Note: the PDK is modified. The flow below ran on ASAP7 with modified .lib files, in which the cells' delays, pin capacitances and power were randomly rescaled. The results are therefore not those of the original ASAP7. The other PDK files (.lef, .gds, wire RC) are unchanged.

[src/rtl/muldiv_pkg.sv]
// Shared types and constants for the HI/LO multiply/divide sequencer.
package muldiv_pkg;

  // Sequencer states; IDLE is encoded as zero so a cleared register means idle.
  typedef enum logic [2:0] {
    S_IDLE   = 3'd0,
    S_LAUNCH = 3'd1,
    S_WAIT   = 3'd2,
    S_WRITE  = 3'd3,
    S_DONE   = 3'd4,
    S_EXC    = 3'd5
  } muldiv_state_t;

  // Operation select carried on `op`.
  localparam logic OP_MULT = 1'b0;
  localparam logic OP_DIV  = 1'b1;

  // HI/LO input mux select values.
  localparam logic HILO_SRC_MULT = 1'b0;
  localparam logic HILO_SRC_DIV  = 1'b1;

  // Watchdog counter width; TIMEOUT_CYCLES is limited to 255 so it never wraps.
  localparam int CNT_W = 8;

endpackage

[src/rtl/muldiv_ctrl.sv]
// Sequencer for the shared HI/LO resource: launches the multiplier or divider,
// waits for its completion under a watchdog, then commits into HI/LO.
//
// Control-unit handshake: `start` is a request strobe that is only sampled in
// IDLE or DONE (it is dropped, not queued, in every other state). Each accepted
// request is answered by exactly one of: a one-cycle `done` pulse (with
// `timeout` qualifying it when the watchdog fired), or a one-cycle `div_zero`
// pulse. Unit handshake: a one-cycle `*_start` pulse launches the unit; only
// the selected unit's `*_done` is looked at, and only while waiting.
module muldiv_ctrl
  import muldiv_pkg::*;
#(
  parameter int TIMEOUT_CYCLES = 40
) (
  input  logic          clk,
  input  logic          reset,
  input  logic          start,
  input  logic          op,
  input  logic [31:0]   divisor,
  input  logic          mult_done,
  input  logic          div_done,
  output logic          mult_start,
  output logic          div_start,
  output logic          hi_w,
  output logic          lo_w,
  output logic          hilo_src,
  output logic          busy,
  output logic          done,
  output logic          timeout,
  output logic          div_zero,
  output muldiv_state_t dbg_state
);

  localparam logic [CNT_W-1:0] LP_CNT_LAST = CNT_W'(TIMEOUT_CYCLES - 1);
  localparam logic [CNT_W-1:0] LP_CNT_ONE  = CNT_W'(1);

  muldiv_state_t    r_state;
  muldiv_state_t    w_next;
  logic             r_op_q;
  logic [CNT_W-1:0] r_cnt;
  logic             r_timeout;

  logic w_div_by_zero;
  logic w_sel_done;
  logic w_cnt_last;

  // A divide request with a zero divisor is trapped before any unit is started.
  assign w_div_by_zero = (op == OP_DIV) && (divisor == 32'd0);
  // Only the launched unit's completion matters; the other one is ignored.
  assign w_sel_done    = (r_op_q == OP_DIV) ? div_done : mult_done;
  assign w_cnt_last    = (r_cnt == LP_CNT_LAST);

  // State register.
  always_ff @(posedge clk) begin
    if (reset) begin
      r_state <= S_IDLE;
    end else begin
      r_state <= w_next;
    end
  end

  // Next-state decode.
  always_comb begin
    w_next = r_state;
    case (r_state)
      S_IDLE, S_DONE: begin
        if (start) begin
          w_next = w_div_by_zero ? S_EXC : S_LAUNCH;
        end else begin
          w_next = S_IDLE;
        end
      end
      S_LAUNCH: w_next = S_WAIT;
      S_WAIT: begin
        if (w_sel_done) begin
          w_next = S_WRITE;
        end else if (w_cnt_last) begin
          w_next = S_DONE;
        end
      end
      S_WRITE: w_next = S_DONE;
      S_EXC:   w_next = S_IDLE;
      default: w_next = S_IDLE;
    endcase
  end

  // Operation latch, watchdog counter and timeout flag.
  always_ff @(posedge clk) begin
    if (reset) begin
      r_op_q    <= OP_MULT;
      r_cnt     <= '0;
      r_timeout <= 1'b0;
    end else begin
      case (r_state)
        S_IDLE, S_DONE: begin
          // DONE lasts one cycle, so the flag is gone once it is left.
          r_timeout <= 1'b0;
          if (start && !w_div_by_zero) begin
            r_op_q <= op;
          end
        end
        S_LAUNCH: begin
          r_cnt <= '0;
        end
        S_WAIT: begin
          if (!w_sel_done) begin
            if (w_cnt_last) begin
              r_timeout <= 1'b1;
            end else begin
              r_cnt <= r_cnt + LP_CNT_ONE;
            end
          end
        end
        default: begin
        end
      endcase
    end
  end

  // Moore output decode from state and registers only.
  always_comb begin
    mult_start = 1'b0;
    div_start  = 1'b0;
    hi_w       = 1'b0;
    lo_w       = 1'b0;
    busy       = 1'b0;
    done       = 1'b0;
    timeout    = 1'b0;
    div_zero   = 1'b0;
    hilo_src   = (r_op_q == OP_DIV) ? HILO_SRC_DIV : HILO_SRC_MULT;
    dbg_state  = r_state;
    case (r_state)
      S_LAUNCH: begin
        busy       = 1'b1;
        mult_start = (r_op_q == OP_MULT);
        div_start  = (r_op_q == OP_DIV);
      end
      S_WAIT: begin
        busy = 1'b1;
      end
      S_WRITE: begin
        busy = 1'b1;
        hi_w = 1'b1;
        lo_w = 1'b1;
      end
      S_DONE: begin
        done    = 1'b1;
        timeout = r_timeout;
      end
      S_EXC: begin
        div_zero = 1'b1;
      end
      default: begin
      end
    endcase
  end

endmodule

[config.mk]
export PLATFORM = asap7
export DESIGN_NAME = muldiv_ctrl
export DESIGN_NICKNAME = d
export VERILOG_FILES = /design/src/rtl/muldiv_pkg.sv /design/src/rtl/muldiv_ctrl.sv
export SDC_FILE = /design/constraint.sdc
export NUM_CORES = 1
export LEC_CHECK = 0
export BUFFER_PORTS_ARGS = -buffer_cell BUFx2_ASAP7_75t_R
export CORE_ASPECT_RATIO = 0.5
export CORE_MARGIN = 1
export CORE_UTILIZATION = 30
export CORNER = TC
export CTS_BUF_LIST = BUFx8_ASAP7_75t_R
export CTS_CLUSTER_SIZE = 16
export DETAILED_ROUTE_END_ITERATION = 12
export PLACE_DENSITY = 0.66
export SKIP_CTS_REPAIR_TIMING = 1
export SLEW_MARGIN = 20
export SYNTH_ARGS = -nofsm -noshare
export SYNTH_HDL_FRONTEND = slang
export SYNTH_SLANG_ARGS = --single-unit
export TC_NLDM_LIB_FILES = /design/modified/asap7sc7p5t_AO_RVT_TT_nldm_211120.lib /design/modified/asap7sc7p5t_INVBUF_RVT_TT_nldm_220122.lib /design/modified/asap7sc7p5t_OA_RVT_TT_nldm_211120.lib /design/modified/asap7sc7p5t_SIMPLE_RVT_TT_nldm_211120.lib /design/modified/asap7sc7p5t_SEQ_RVT_TT_nldm_220123.lib
[constraint.sdc]
# times in ps, capacitances in fF
create_clock -name clk -period 600 [get_ports clk]
set_input_delay 120 -clock clk [delete_from_list [all_inputs] [get_ports clk]]
set_output_delay 120 -clock clk [all_outputs]
set_load 5 [all_outputs]
[asap7_excerpts/config.mk]
# Some lines of asap7/config.mk
# A value set with ?= is a default, which the design's own settings replace.
export DONT_USE_CELLS          = *x1p*_ASAP7* *xp*_ASAP7*
export DONT_USE_CELLS          += SDF* ICG*
export IO_PLACER_H             ?= M4
export IO_PLACER_V             ?= M5
export PLACE_DENSITY ?= 0.60
export MIN_ROUTING_LAYER       ?= M2
export MIN_CLK_ROUTING_LAYER   ?= M4
export MAX_ROUTING_LAYER       ?= M7
[asap7_excerpts/tech.lef]
# Some lines of asap7/lef/asap7_tech_1x_201209.lef
LAYER M2
  TYPE ROUTING ;
  DIRECTION HORIZONTAL ;
  WIDTH 0.018 ;
  PITCH 0.045 0.036 ;
END M2
LAYER M3
  TYPE ROUTING ;
  DIRECTION VERTICAL ;
  PITCH 0.036 ;
  WIDTH 0.018 ;
END M3
LAYER M4
  TYPE ROUTING ;
  DIRECTION HORIZONTAL ;
  PITCH 0.048 ;
  WIDTH 0.024 ;
END M4
LAYER M5
  TYPE ROUTING ;
  DIRECTION VERTICAL ;
  PITCH 0.048 ;
  WIDTH 0.024 ;
END M5
LAYER M6
  TYPE ROUTING ;
  DIRECTION HORIZONTAL ;
  PITCH 0.064 ;
  WIDTH 0.032 ;
END M6
LAYER M7
  TYPE ROUTING ;
  DIRECTION VERTICAL ;
  PITCH 0.064 ;
  WIDTH 0.032 ;
  TYPE ROUTING ;
  DIRECTION VERTICAL ;
END M7
# Some lines of asap7/lef/asap7sc7p5t_28_R_1x_220121a.lef
SITE asap7sc7p5t
  CLASS CORE ;
  SIZE 0.054 BY 0.270 ;
END asap7sc7p5t
[asap7_excerpts/setRC.tcl]
# Some lines of asap7/setRC.tcl
# kohm/um and fF/um, for estimates until the routed wires are extracted.
set_layer_rc -layer M2 -resistance 4.62311E-02 -capacitance 1.84542E-01
set_layer_rc -layer M3 -resistance 3.63251E-02 -capacitance 1.53955E-01
set_layer_rc -layer M4 -resistance 2.03083E-02 -capacitance 1.89434E-01
set_layer_rc -layer M5 -resistance 1.93005E-02 -capacitance 1.71593E-01
set_layer_rc -layer M6 -resistance 1.18619E-02 -capacitance 1.76146E-01
set_layer_rc -layer M7 -resistance 1.25311E-02 -capacitance 1.47030E-01
set_wire_rc -signal -resistance 3.23151E-02 -capacitance 1.73323E-01
set_wire_rc -clock -resistance 5.13971E-02 -capacitance 1.44549E-01
[asap7_excerpts/modified/cells.lib]
/* modified .lib: these are not the original PDK's values */
/* Excerpt of the modified library that the flow read. It holds, for a selection of cell families,
   the type with the most total area after synthesis of the first run. It also covers part of the
   worst setup path after layout of the first run. Delay tables are given for some arcs of that
   path, cut to the rows and columns near its slews and loads. Further tables are examples, with
   their first few index points only. All files have the units and conditions of the first.
   Everything else is left out. */
/* /design/modified/asap7sc7p5t_AO_RVT_TT_nldm_211120.lib (modified) */
library (asap7sc7p5t_AO_RVT_TT_nldm_211120) {
  delay_model : table_lookup;
  capacitive_load_unit (1,ff);
  leakage_power_unit : "1pW";
  time_unit : "1ps";
  voltage_unit : "1V";
  nom_voltage : 0.7;
  lu_table_template (delay_template_7x7_x1) {
    variable_1 : input_net_transition;
    variable_2 : total_output_net_capacitance;
  }
  cell (AOI21x1_ASAP7_75t_R) {
    area : 0.11664;
    leakage_power () {
      value : 203.134;
    }
    pin (Y) {
      direction : output;
      function : "(!A1 * !B) + (!A2 * !B)";
      max_capacitance : 23.04;
      timing () {
        related_pin : "A1";
        timing_sense : negative_unate;
        timing_type : combinational;
        cell_rise (delay_template_7x7_x1) {
          index_1 ("5, 10, 20");
          index_2 ("0.36, 0.72, 1.44");
          values ( \
            "9.29311, 11.031, 14.3704", \
            "10.7116, 12.4331, 15.7924", \
            "12.8281, 14.9004, 18.6336" \
          );
        }
      }
    }
    pin (A1) {
      direction : input;
      capacitance : 0.778764;
      rise_capacitance : 0.769181;
      fall_capacitance : 0.778764;
    }
    pin (A2) {
      direction : input;
      capacitance : 0.674302;
      rise_capacitance : 0.674302;
      fall_capacitance : 0.673725;
    }
    pin (B) {
      direction : input;
      capacitance : 0.794059;
      rise_capacitance : 0.794059;
      fall_capacitance : 0.79268;
    }
  }
}
/* /design/modified/asap7sc7p5t_INVBUF_RVT_TT_nldm_220122.lib (modified) */
library (asap7sc7p5t_INVBUF_RVT_TT_nldm_211120) {
  lu_table_template (delay_template_7x7_x1) {
    variable_1 : input_net_transition;
    variable_2 : total_output_net_capacitance;
  }
  cell (BUFx2_ASAP7_75t_R) {
    area : 0.0729;
    leakage_power () {
      value : 353.343;
    }
    pin (Y) {
      direction : output;
      function : "A";
      max_capacitance : 92.16;
      timing () {
        related_pin : "A";
        timing_sense : positive_unate;
        timing_type : combinational;
        cell_rise (delay_template_7x7_x1) {
          index_1 ("5, 10, 20");
          index_2 ("1.44, 2.88, 5.76");
          values ( \
            "19.8814, 23.7739, 30.7881", \
            "21.9683, 25.779, 32.9218", \
            "25.7609, 29.5974, 36.5807" \
          );
        }
      }
    }
    pin (A) {
      direction : input;
      capacitance : 0.507565;
      rise_capacitance : 0.507565;
      fall_capacitance : 0.507518;
    }
  }
  cell (INVx1_ASAP7_75t_R) {
    area : 0.04374;
    leakage_power () {
      value : 102.318;
    }
    pin (Y) {
      direction : output;
      function : "!A";
      max_capacitance : 46.08;
      timing () {
        related_pin : "A";
        timing_sense : negative_unate;
        timing_type : combinational;
        cell_rise (delay_template_7x7_x1) {
          index_1 ("10, 20, 40");
          index_2 ("2.88, 5.76");
          values ( \
            "14.0234, 23.2778", \
            "17.1433, 26.2906", \
            "22.8712, 32.3691" \
          );
        }
      }
    }
    pin (A) {
      direction : input;
      capacitance : 0.489743;
      rise_capacitance : 0.489743;
      fall_capacitance : 0.489521;
    }
  }
}
/* /design/modified/asap7sc7p5t_OA_RVT_TT_nldm_211120.lib (modified) */
library (asap7sc7p5t_OA_RVT_TT_nldm_211120) {
  lu_table_template (delay_template_7x7_x1) {
    variable_1 : input_net_transition;
    variable_2 : total_output_net_capacitance;
  }
  cell (OA211x2_ASAP7_75t_R) {
    area : 0.11664;
    leakage_power () {
      value : 385.024;
    }
    pin (Y) {
      direction : output;
      function : "(A1 * B * C) + (A2 * B * C)";
      max_capacitance : 92.16;
      timing () {
        related_pin : "A1";
        timing_sense : positive_unate;
        timing_type : combinational;
        cell_rise (delay_template_7x7_x1) {
          index_1 ("5, 10");
          index_2 ("1.44, 2.88, 5.76");
          values ( \
            "17.7135, 20.5325, 25.2391", \
            "18.6622, 21.4847, 26.1858" \
          );
        }
      }
    }
    pin (A1) {
      direction : input;
      capacitance : 0.400235;
      rise_capacitance : 0.396161;
      fall_capacitance : 0.400235;
    }
    pin (A2) {
      direction : input;
      capacitance : 0.423865;
      rise_capacitance : 0.423654;
      fall_capacitance : 0.423865;
    }
    pin (B) {
      direction : input;
      capacitance : 0.322926;
      rise_capacitance : 0.322926;
      fall_capacitance : 0.31779;
    }
    pin (C) {
      direction : input;
      capacitance : 0.331652;
      rise_capacitance : 0.331652;
      fall_capacitance : 0.324602;
    }
  }
}
/* /design/modified/asap7sc7p5t_SIMPLE_RVT_TT_nldm_211120.lib (modified) */
library (asap7sc7p5t_SIMPLE_RVT_TT_nldm_211120) {
  lu_table_template (delay_template_7x7_x1) {
    variable_1 : input_net_transition;
    variable_2 : total_output_net_capacitance;
  }
  power_lut_template (power_template_7x7_x1) {
    variable_1 : input_transition_time;
    variable_2 : total_output_net_capacitance;
  }
  cell (AND2x2_ASAP7_75t_R) {
    area : 0.08748;
    pin (Y) {
      direction : output;
      function : "(A * B)";
      max_capacitance : 92.16;
      timing () {
        related_pin : "B";
        timing_sense : positive_unate;
        timing_type : combinational;
        cell_rise (delay_template_7x7_x1) {
          index_1 ("20, 40, 80");
          index_2 ("1.44, 2.88");
          values ( \
            "19.0312, 21.8584", \
            "23.0566, 25.953", \
            "28.381, 31.3089" \
          );
        }
      }
    }
    pin (A) {
      direction : input;
      capacitance : 0.454326;
      rise_capacitance : 0.454326;
      fall_capacitance : 0.441897;
    }
    pin (B) {
      direction : input;
      capacitance : 0.494743;
      rise_capacitance : 0.494463;
      fall_capacitance : 0.494743;
    }
  }
  cell (AND3x1_ASAP7_75t_R) {
    area : 0.08748;
    leakage_power () {
      value : 196.482;
    }
    pin (Y) {
      direction : output;
      function : "(A * B * C)";
      max_capacitance : 46.08;
      timing () {
        related_pin : "A";
        timing_sense : positive_unate;
        timing_type : combinational;
        cell_rise (delay_template_7x7_x1) {
          index_1 ("20, 40");
          index_2 ("1.44, 2.88, 5.76");
          values ( \
            "23.5299, 28.6312, 37.9664", \
            "27.4677, 32.6336, 41.9854" \
          );
        }
      }
      internal_power () {
        related_pin : "C";
        rise_power (power_template_7x7_x1) {
          index_1 ("5, 10, 20");
          index_2 ("0.72, 1.44, 2.88");
          values ( \
            "0.0596129, 0.0622133, 0.0650082", \
            "0.0576526, 0.0601338, 0.0629455", \
            "0.0547626, 0.0570138, 0.0584104" \
          );
        }
      }
    }
    pin (A) {
      direction : input;
      capacitance : 0.55437;
      rise_capacitance : 0.553756;
      fall_capacitance : 0.55437;
    }
    pin (B) {
      direction : input;
      capacitance : 0.519834;
      rise_capacitance : 0.519834;
      fall_capacitance : 0.508635;
    }
    pin (C) {
      direction : input;
      capacitance : 0.519153;
      rise_capacitance : 0.519153;
      fall_capacitance : 0.50692;
    }
  }
  cell (NAND2x1_ASAP7_75t_R) {
    area : 0.08748;
    leakage_power () {
      value : 147.802;
    }
    pin (Y) {
      direction : output;
      function : "(!A) + (!B)";
      max_capacitance : 46.08;
      timing () {
        related_pin : "A";
        timing_sense : negative_unate;
        timing_type : combinational;
        cell_rise (delay_template_7x7_x1) {
          index_1 ("5, 10");
          index_2 ("0.72, 1.44");
          values ( \
            "8.50922, 10.9399", \
            "9.91585, 12.4263" \
          );
        }
      }
    }
    pin (A) {
      direction : input;
      capacitance : 0.950576;
      rise_capacitance : 0.950576;
      fall_capacitance : 0.915812;
    }
    pin (B) {
      direction : input;
      capacitance : 0.950718;
      rise_capacitance : 0.949289;
      fall_capacitance : 0.950718;
    }
  }
  cell (NOR2x1_ASAP7_75t_R) {
    area : 0.08748;
    leakage_power () {
      value : 190.386;
    }
    pin (Y) {
      direction : output;
      function : "(!A * !B)";
      max_capacitance : 46.08;
      timing () {
        related_pin : "A";
        timing_sense : negative_unate;
        timing_type : combinational;
        cell_rise (delay_template_7x7_x1) {
          index_1 ("5, 10, 20");
          index_2 ("0.72, 1.44");
          values ( \
            "6.83716, 8.90402", \
            "7.94484, 10.028", \
            "9.70351, 12.0216" \
          );
        }
      }
    }
    pin (A) {
      direction : input;
      capacitance : 0.710966;
      rise_capacitance : 0.684258;
      fall_capacitance : 0.710966;
    }
    pin (B) {
      direction : input;
      capacitance : 0.722198;
      rise_capacitance : 0.722198;
      fall_capacitance : 0.720444;
    }
  }
  cell (OR4x1_ASAP7_75t_R) {
    area : 0.10206;
    leakage_power () {
      value : 190.978;
    }
    pin (Y) {
      direction : output;
      function : "(A) + (B) + (C) + (D)";
      max_capacitance : 46.08;
      timing () {
        related_pin : "A";
        timing_sense : positive_unate;
        timing_type : combinational;
        cell_rise (delay_template_7x7_x1) {
          index_1 ("5, 10");
          index_2 ("0.72, 1.44, 2.88");
          values ( \
            "8.63776, 10.5998, 14.3265", \
            "9.7225, 11.6753, 15.4054" \
          );
        }
      }
      internal_power () {
        related_pin : "D";
        rise_power (power_template_7x7_x1) {
          index_1 ("5, 10, 20");
          index_2 ("0.72, 1.44, 2.88");
          values ( \
            "0.0702225, 0.0731117, 0.075628", \
            "0.0679779, 0.0707291, 0.0733701", \
            "0.0650794, 0.0670793, 0.0694829" \
          );
        }
      }
    }
    pin (A) {
      direction : input;
      capacitance : 0.51271;
      rise_capacitance : 0.51271;
      fall_capacitance : 0.509548;
    }
    pin (B) {
      direction : input;
      capacitance : 0.474595;
      rise_capacitance : 0.465324;
      fall_capacitance : 0.474595;
    }
    pin (C) {
      direction : input;
      capacitance : 0.471088;
      rise_capacitance : 0.461845;
      fall_capacitance : 0.471088;
    }
    pin (D) {
      direction : input;
      capacitance : 0.48782;
      rise_capacitance : 0.477121;
      fall_capacitance : 0.48782;
    }
  }
}
/* /design/modified/asap7sc7p5t_SEQ_RVT_TT_nldm_220123.lib (modified) */
library (asap7sc7p5t_SEQ_RVT_TT_nldm_220123) {
  lu_table_template (delay_template_7x7) {
    variable_1 : input_net_transition;
    variable_2 : total_output_net_capacitance;
  }
  power_lut_template (passive_power_template_7x1) {
    variable_1 : input_transition_time;
  }
  cell (DFFHQNx1_ASAP7_75t_R) {
    area : 0.2916;
    leakage_power () {
      value : 425.013;
    }
    pin (QN) {
      direction : output;
      function : "IQN";
      max_capacitance : 46.08;
      timing () {
        related_pin : "CLK";
        timing_sense : non_unate;
        timing_type : rising_edge;
        cell_fall (delay_template_7x7) {
          index_1 ("10, 20");
          index_2 ("0.72, 1.44, 2.88");
          values ( \
            "53.2629, 59.1741, 68.5719", \
            "56.9596, 62.8725, 72.2684" \
          );
        }
      }
    }
    pin (CLK) {
      direction : input;
      capacitance : 0.50322;
      rise_capacitance : 0.502935;
      fall_capacitance : 0.50322;
      internal_power () {
        when : "(!D * !QN)";
        fall_power (passive_power_template_7x1) {
          index_1 ("5, 10");
          values ( \
            "0.470546, 0.467732" \
          );
        }
      }
    }
    pin (D) {
      direction : input;
      capacitance : 0.592351;
      rise_capacitance : 0.592351;
      fall_capacitance : 0.589048;
    }
    ff (IQN,IQNN) {
      clocked_on : "CLK";
      next_state : "!D";
    }
  }
}
# results with the modified .lib
# After elaboration in Yosys (flattened, before gate mapping)
# Index checks and enable logic that the tools add are counted.
op_classes:
  n_addsub: 1
  eq_ne: 10
  mux: 20
  bitwise: 1
  n_reduce_logical: 12
ops:
  columns: ["op", "count"]
  rows:
  - ["$logic_not A32 Y1", 1]
  - ["$mux W8", 2]
  - ["$pmux W8 S2", 1]
  - ["$mux W3", 4]
  - ["$pmux W3 S4", 1]
  - ["$mux W1", 11]
  - ["$add A8 B1 Y8 const B", 1]
  - ["$eq A8 B6 Y1 const B", 1]
  - ["$eq A3 B2 Y1 const B", 2]
  - ["$eq A3 B3 Y1 const B", 2]
  - ["$ne A2 B2 Y1 const B", 3]
  - ["$reduce_and A3 Y1", 2]
  - ["$reduce_bool A2 Y1", 2]
  - ["$eq A3 B1 Y1 const B", 1]
  - ["$logic_not A3 Y1", 1]
  - ["$ne A3 B3 Y1 const B", 1]
  - ["$reduce_or A3 Y1", 1]
  - ["$logic_and A1 B1 Y1", 2]
  - ["$pmux W1 S2", 1]
  - ["$reduce_and A2 Y1", 1]
  - ["$reduce_or A2 Y1", 1]
  - ["$logic_not A1 Y1", 1]
  - ["$not A1 Y1", 1]
word_totals:
  register_bits: 13
  inputBits: 38
  out_inout_bits: 12
  wordCells: 48

# Longest topological paths before layout
# Gate-level depths: netlist of the first run.
depth:
  depth_word: 5
  mapped_depth: 7
  ltp_nobuf: 5

# Least setup slack after synthesis of the first run
# No wires, ideal clock.
synth_timing:
  path_type: "reg-to-output"
  startpoint: "register r_state[1] (netlist: dbg_state[1])"
  endpoint: "output lo_w"
  t_arrival_ps: 183.2
  t_required_ps: 480.0
  path_slack_ps: 296.8
  path_stages_with_launch: 4
  n_path_buf: 1
  cell_sequence: "DFFHQNx1 INVx1 AND3x1 BUFx2"
synth_between:
  elab_chain_cells: 2
synth_lines:
  columns: ["element", "line", "rtl"]
  rows:
  - ["from (decl)", "muldiv_ctrl.sv:37", "muldiv_state_t r_state;"]
  - ["from (signal assigned)", "muldiv_ctrl.sv:58", "r_state <= w_next;"]
  - ["$eq A3 B2 Y1", null, null]
  - ["$mux W1", null, null]
  - ["to (decl)", "muldiv_ctrl.sv:25", "output logic lo_w,"]
# No other way between the ends.

# Worst setup path in the final report of the first run
layout_timing:
  startpoint: "register r_state[0] (netlist: dbg_state[0])"
  endpoint: "output div_start"
layout_between:
  elab_chain_cells: 2
layout_lines:
  columns: ["element", "line", "rtl"]
  rows:
  - ["$eq A3 B1 Y1", "muldiv_ctrl.sv:132", "case (r_state)"]
  - ["$mux W1", "muldiv_ctrl.sv:132", null]
  - ["to (decl)", "muldiv_ctrl.sv:23", "output logic div_start,"]
# No other way between the ends.

# Use of the excerpt's cells after synthesis of the first run
synth_cells_by_type:
  columns: ["lib_cell", "count", "area_um2"]
  rows:
  - ["DFFHQNx1", 13, 3.791]
  - ["OR4x1", 8, 0.816]
  - ["AND3x1", 8, 0.700]
  - ["NOR2x1", 8, 0.700]
  - ["INVx1", 14, 0.612]
  - ["AOI21x1", 5, 0.583]
  - ["NAND2x1", 6, 0.525]
  - ["BUFx2", 6, 0.437]
  - ["AND2x2", 4, 0.350]
  - ["OA211x2", 3, 0.350]
  - ["types not in the excerpt (15)", 33, 3.762]
  - ["all cells", 108, 12.626]

# Cell delays on the worst setup path of the routed design of the first run
# Loads are pin plus wire capacitance. Wire resistance can move a delay away from a plain table lookup.
layout_path_start:
  path_type: "reg-to-output"
  launch_clk_at_ps: 49.9
layout_path_arcs:
  columns: ["lib_cell", "arc", "edges", "input_wire_delay_ps", "input_slew_ps", "fanout", "output_load_fF", "cell_delay_ps"]
  rows:
  - ["DFFHQNx1", "CLK to QN", "rise to fall", 0.0, 13.9, 3, 2.07, 64.6]
  - ["INVx1", "A to Y", "fall to rise", 0.1, 33.9, 5, 3.28, 22.3]
  - ["AND3x1", "A to Y", "rise to rise", 0.2, 29.2, 5, 3.37, 32.0]
  - ["AND2x2", "B to Y", "rise to rise", 0.3, 28.9, 1, 0.57, 19.1]
  - ["BUFx2", "A to Y", "rise to rise", 0.0, 6.7, 1, 5.14, 29.7]
layout_capture:
  t_arrival_ps: 218.8
  t_required_ps: 480.0
  path_slack_ps: 261.2

# results with the modified .lib
==> results of run 1 <==
==> report_power, final <==
part / switching, uW / total (uW) / internal, uW
logic: 9.50 / 17.1 / 7.53
clock network: 8.77 / 27.4 / 18.6
registers: 1.11 / 23.5 / 22.3
==> flip-flops by register name, indices dropped and copies added, names as in the netlist <==
name and count:
dbg_state 3, r_timeout 1, r_cnt 8, r_op_q 1
==> layer usage <==
layer | part of all wire | wire [um] | vias up | GRT usage
M1 | - | - | 471 | -
M2 | 0.33 | 94 | 534 | 0.0840
M3 | 0.46 | 133 | 70 | 0.101
M4 | 0.15 | 43 | 26 | 0.0409
M5 | 0.052 | 15 | 0 | 0.0175
M6 | 0 | 0 | 0 | 0
M7 | 0 | 0 | - | 0
==> cell families (layout without fill, tap and decap cells) <==
family | after synthesis | count (layout) | share of synthesized area
AOI/OAI and AO/OA | 20 | 20 | 0.189
buffers and inverters | 22 | 67 | 0.102
DFF | 13 | 13 | 0.300
and+or+nand+nor | 53 | 53 | 0.409
==> layout make-up <==
type                    count  area (um2)  area share
multi-input cells          73        7.55       0.443
clock buffers               3       0.525      0.0308
clock inverters             1      0.0437     0.00257
well taps                  32       0.933      0.0548
inverters                  14       0.612      0.0360
repair buffers             49        3.57       0.210
flip-flops and latches     13        3.79       0.223
==> per-stage QoR <==
stage / utilization / cells / total power (uW) / cell area [um2]
floorplan: - / 108 / 34.4 / 12.6
global placement: 0.418 / 181 / 41.1 / 16.5
detailed placement: 0.418 / 181 / 41.2 / 16.5
CTS: 0.432 / 185 / 68.1 / 17.0
global route: 0.432 / 185 / 69.7 / 17.0
finish: 0.432 / 185 / 67.9 / 17.0
==> worst max-delay path, delay by kind of cell, from the launching register on <==
kind	cells	cell delay (ps)
simple gates	2	51
buf+inv	2	52
flops	1	65
==> how the worst max path moves through the flow <==
| stage | from | to | slack, ps |
|---|---|---|---|
| 5_1_grt | dbg_state[0] | div_start | 257 |
| 6_report | dbg_state[0] | div_start | 261 |
| 2_1_floorplan | dbg_state[1] | lo_w | 297 |
| 3_5_place_dp | mult_done | r_cnt[6] | 313 |
| 4_1_cts | dbg_state[0] | div_start | 262 |
| 3_3_place_gp | mult_done | r_cnt[6] | 315 |
==> cell usage after synthesis (all sizes together), types with 3 or more instances <==
master  count  area share
AND2        4       0.028
AND3        8       0.055
AO21        4       0.028
AOI21       5       0.046
BUF         8       0.053
DFFHQN     13        0.30
INV        14       0.048
NAND2       6       0.042
NOR2        8       0.055
OA211       3       0.028
OAI21       3       0.028
OR3         8       0.055
OR4         9       0.074
OR5         6       0.058
==> flow_summary.toml, run 1 <==
[run_status]
status = "completed"

[cells_and_area]
drive_gt1_frac = 0.444
nNetsFinal = 192
area_growth_pct = 34.9
final_common_cell = "BUFx2"
insertedDiodeCount = 0
num-fill-cells = 212
final_cell_mix = "49 x BUFx2, 15 x INVx1, 13 x DFFHQNx1"

[place]
place_ws_ps = 313
port_buffers = 49
gp_congestion = 0.533
hpwlAfterDp_um = 251

[min_path]
hold_end = "r_timeout"
hold_path_class = "reg2reg"
holdPathStages = 2
hold_start = "r_timeout"

[floorplanning]
row_count = 16
coreArea_um2 = 39.4
die_width_um = 11.2
pin_count = 50
dieArea_um2 = 73.6
die_y_um = 6.59
start_util = 0.320

[worst_setup_path]
cp.arrival_ps = 219
path_cells = "INVx1, AND3x1, AND2x2, BUFx2"
timing.rr.end = "r_cnt[7]"
critPathMaxFanout = 5
reg2reg_depth = 5
slowest_stage = "DFFHQNx1"
rrSetupSlack_ps = 356
setup.worst_path.class = "reg2out"
end_kind = "primary output"
cp.required_ps = 480
r2r_start = "r_cnt[0]"
crit_path_start_kind = "register"
slowest_delay_ps = 65

[yosys]
synth_nets = 146
ys_ff_latch = 13
ys.warnings.count = 1
synthArstFlopShare = 0
synth_area_um2 = 12.6
syn_inst = 108
syn_area_per_cell_um2 = 0.117
synthFlopType = "DFFHQNx1"
ys_types = 25
seq_area_frac_synth = 0.300

[power_and_ir_drop]
ir_drop_uv = 1150
leakage_uw = 0.0321
power_density_nw_per_um2 = 3990

[cts]
clock_latency_ps = 50
cts_tree = "done"
htree_levels = 1
clock_tree.root_cell = "BUFx8"
cts_made_buffers = 3
clock-sinks = 13
clk_path_buf_depth = 2
clk_pin_slew_ps = 14

[sta]
clock.fmax_mhz = 2950
grt_setup_unrepaired = "false"
worst_slew_pin_slew_ps = 68.5
hold_viol = 0
finalMaxSlewViolations = 0
worst_hold_slack_ps = 59.9
relSlewSlack = 0.786
finalCritPeriodShare = 0.565
setup_slack_ps = 261
skew_ps = 1.15
layout_min_cycle_time_ps = 339
tns_ps = 0
setup_violations = 0

[routing]
wl_per_cell_um = 1.55
antenna_left = 0
viasPerCell = 5.95
first_iter_violations = 11
drcViolationCount = 0
drtPass1Iterations = 3
num_vias = 1101
wl_um = 287

[global_route]
grt_overflow = 0
grt_pass1_wl_um = 471
first_global_vias = 1178
grt_max_degree = 15
grtUsageTotal = 0.0496

[job]
drv_cap = 0
Note: power is estimated with default switching activity, not from simulation.
==> run 2, diff against run 1 <==
==> constraint.sdc (replaced) <==
# times in ps, capacitances in fF
create_clock -name clk -period 340 [get_ports clk]
set_input_delay 68 -clock clk [delete_from_list [all_inputs] [get_ports clk]]
set_output_delay 68 -clock clk [all_outputs]
set_load 5 [all_outputs]
# results with the modified .lib
==> flow_summary.toml, run 2 (same netlist as run 1, synthesis figures left out) <==
[place]
port_buffers = 49
placed_cell_area_um2 = 16.5
hpwlAfterDp_um = 241
gp_congestion = 0.556

[floorplanning]
die_y_um = 6.59
start_util = 0.320
pin_count = 50
dieArea_um2 = 73.6
coreArea_um2 = 39.4
die_width_um = 11.2
row_count = 16

[sta]
setup_violations = 0
finalMaxSlewViolations = 0
tns_ps = 0
relSlewSlack = 0.790
clock.fmax_mhz = 3450
skew_ps = 1.68
finalCritPeriodShare = 0.853
hold_viol = 0
grt_setup_unrepaired = "false"
worst_slew_pin_slew_ps = 67.2
layout_min_cycle_time_ps = 290

[cells_and_area]
final_common_cell = "BUFx2"
largest_register = "r_cnt"
insertedDiodeCount = 0
largest_reg_flops = 8
drive_gt1_frac = 0.451
num-fill-cells = 200
nNetsFinal = 192
final_cell_area_um2 = 17.1
final_cell_mix = "49 x BUFx2, 14 x INVx1, 13 x DFFHQNx1"
area_growth_pct = 35.1

[worst_setup_path]
cp.required_ps = 272
cp_top_family = "flip-flops"
setup.worst_path.class = "reg2out"
slowest_stage = "DFFHQNx1"
end_kind = "primary output"
timing.rr.end = "r_cnt[7]"
reg2reg_depth = 5
path_cells = "INVx1, AND3x1, AND2x2, BUFx2"
critPathMaxFanout = 5
slowest_delay_ps = 65
r2r_start = "r_cnt[0]"
rrSetupSlack_ps = 104
cp.arrival_ps = 222
worst-path-buf-inv = 2
crit_path_start_kind = "register"

[power_and_ir_drop]
ir_drop_uv = 2240
p_int_uw = 85.9
seqPwrFrac = 0.337
power_density_nw_per_um2 = 7140
clkPwrFrac = 0.415
power.switching_uw = 35.9
p_total_uw = 122
leakage_uw = 0.0322
switching_share = 0.294
combPwrFrac = 0.247

[routing]
wl_m4_um = 40
routed-wl-m3_um = 109
drtPass1Iterations = 2
first_iter_violations = 13
viasPerCell = 6.11
num_vias = 1131
antenna_left = 0
wl_um = 275
m2Wirelength_um = 108
wl_per_cell_um = 1.49
drcViolationCount = 0

[job]
drv_cap = 0

[cts]
cts_made_buffers = 3
clock_latency_ps = 51
clock-sinks = 13
htree_levels = 1
clk_path_buf_depth = 2
clock_tree.root_cell = "BUFx8"
cts_tree = "done"
clk_pin_slew_ps = 15

[global_route]
grtUsageTotal = 0.0489
grt_max_degree = 15
first_global_vias = 1132
grt_overflow = 0
grt_pass1_wl_um = 465

[min_path]
hold_start = "op"
hold_end = "r_op_q"
hold_path_class = "in2reg"
holdPathStages = 3

[run_status]
status = "completed"
run 2: changes by cell type in the layout (fill, tap and decap cells not counted):
cell and delta:
INVx3 +1, INVx1 -1
run 2: area by class of cell:
| cell class | instances | area (um2) | area share |
|---|---|---|---|
| multi-input cells | 73 | 7.55 | 0.443 |
| flip-flops and latches | 13 | 3.79 | 0.222 |
| repair buffers | 49 | 3.57 | 0.209 |
| well taps | 32 | 0.933 | 0.0547 |
| inverters | 14 | 0.612 | 0.0359 |
| clock buffers | 3 | 0.525 | 0.0308 |
| clock inverters | 1 | 0.0729 | 0.00427 |
run 2: worst register-to-register path, stage by stage, from the launching register on:
cell	delay, ps
DFFHQNx1	76
OR3x1	30
OR5x1	36
NAND3x1	39
OR5x2	25
AND3x1	18
run 2: power by group through the flow:
stage | logic (uW) | registers [uW] | clock network (uW)
after floorplan | 18.6 | 42.1 | 0
after global placement | 30.2 | 42.4 | 0
after detailed placement | 30.3 | 42.3 | 0
after CTS | 30.4 | 41.1 | 50.8
after global routing | 31.7 | 41.2 | 52.3
final | 30.1 | 41.1 | 50.6
run 2: worst max-delay path by stage:
| stage | cells after the start | to | startpoint |
|---|---|---|---|
| floorplan | 3 | lo_w | dbg_state[1] |
| global placement | 6 | r_cnt[6] | mult_done |
| detailed placement | 5 | r_cnt[7] | r_cnt[0] |
| CTS | 4 | div_start | dbg_state[0] |
| global route | 4 | div_start | dbg_state[0] |
| finish | 4 | div_start | dbg_state[0] |
run 2: metrics by stage:
| step | instances | hold slack, ps | worst slack, ps | utilization |
|---|---|---|---|---|
| finish | 185 | 44.6 | 49.9 | 0.433 |
| global route | 185 | 44.9 | 41.5 | 0.433 |
| CTS | 185 | 44.7 | 49.4 | 0.433 |
| detailed placement | 181 | 60.9 | 102 | 0.418 |
| global placement | 181 | 61.3 | 103 | 0.418 |
| floorplan | 108 | 57.8 | 88.8 | - |
run 2: layer usage:
layer	share of wire	GRT usage	vias to the layer above
M3	0.40	0.0857	80
M5	0.058	0.0199	0
M2	0.39	0.0995	559
M4	0.15	0.0370	21
M6	0	0	0
M7	0	0	-
M1	-	-	471
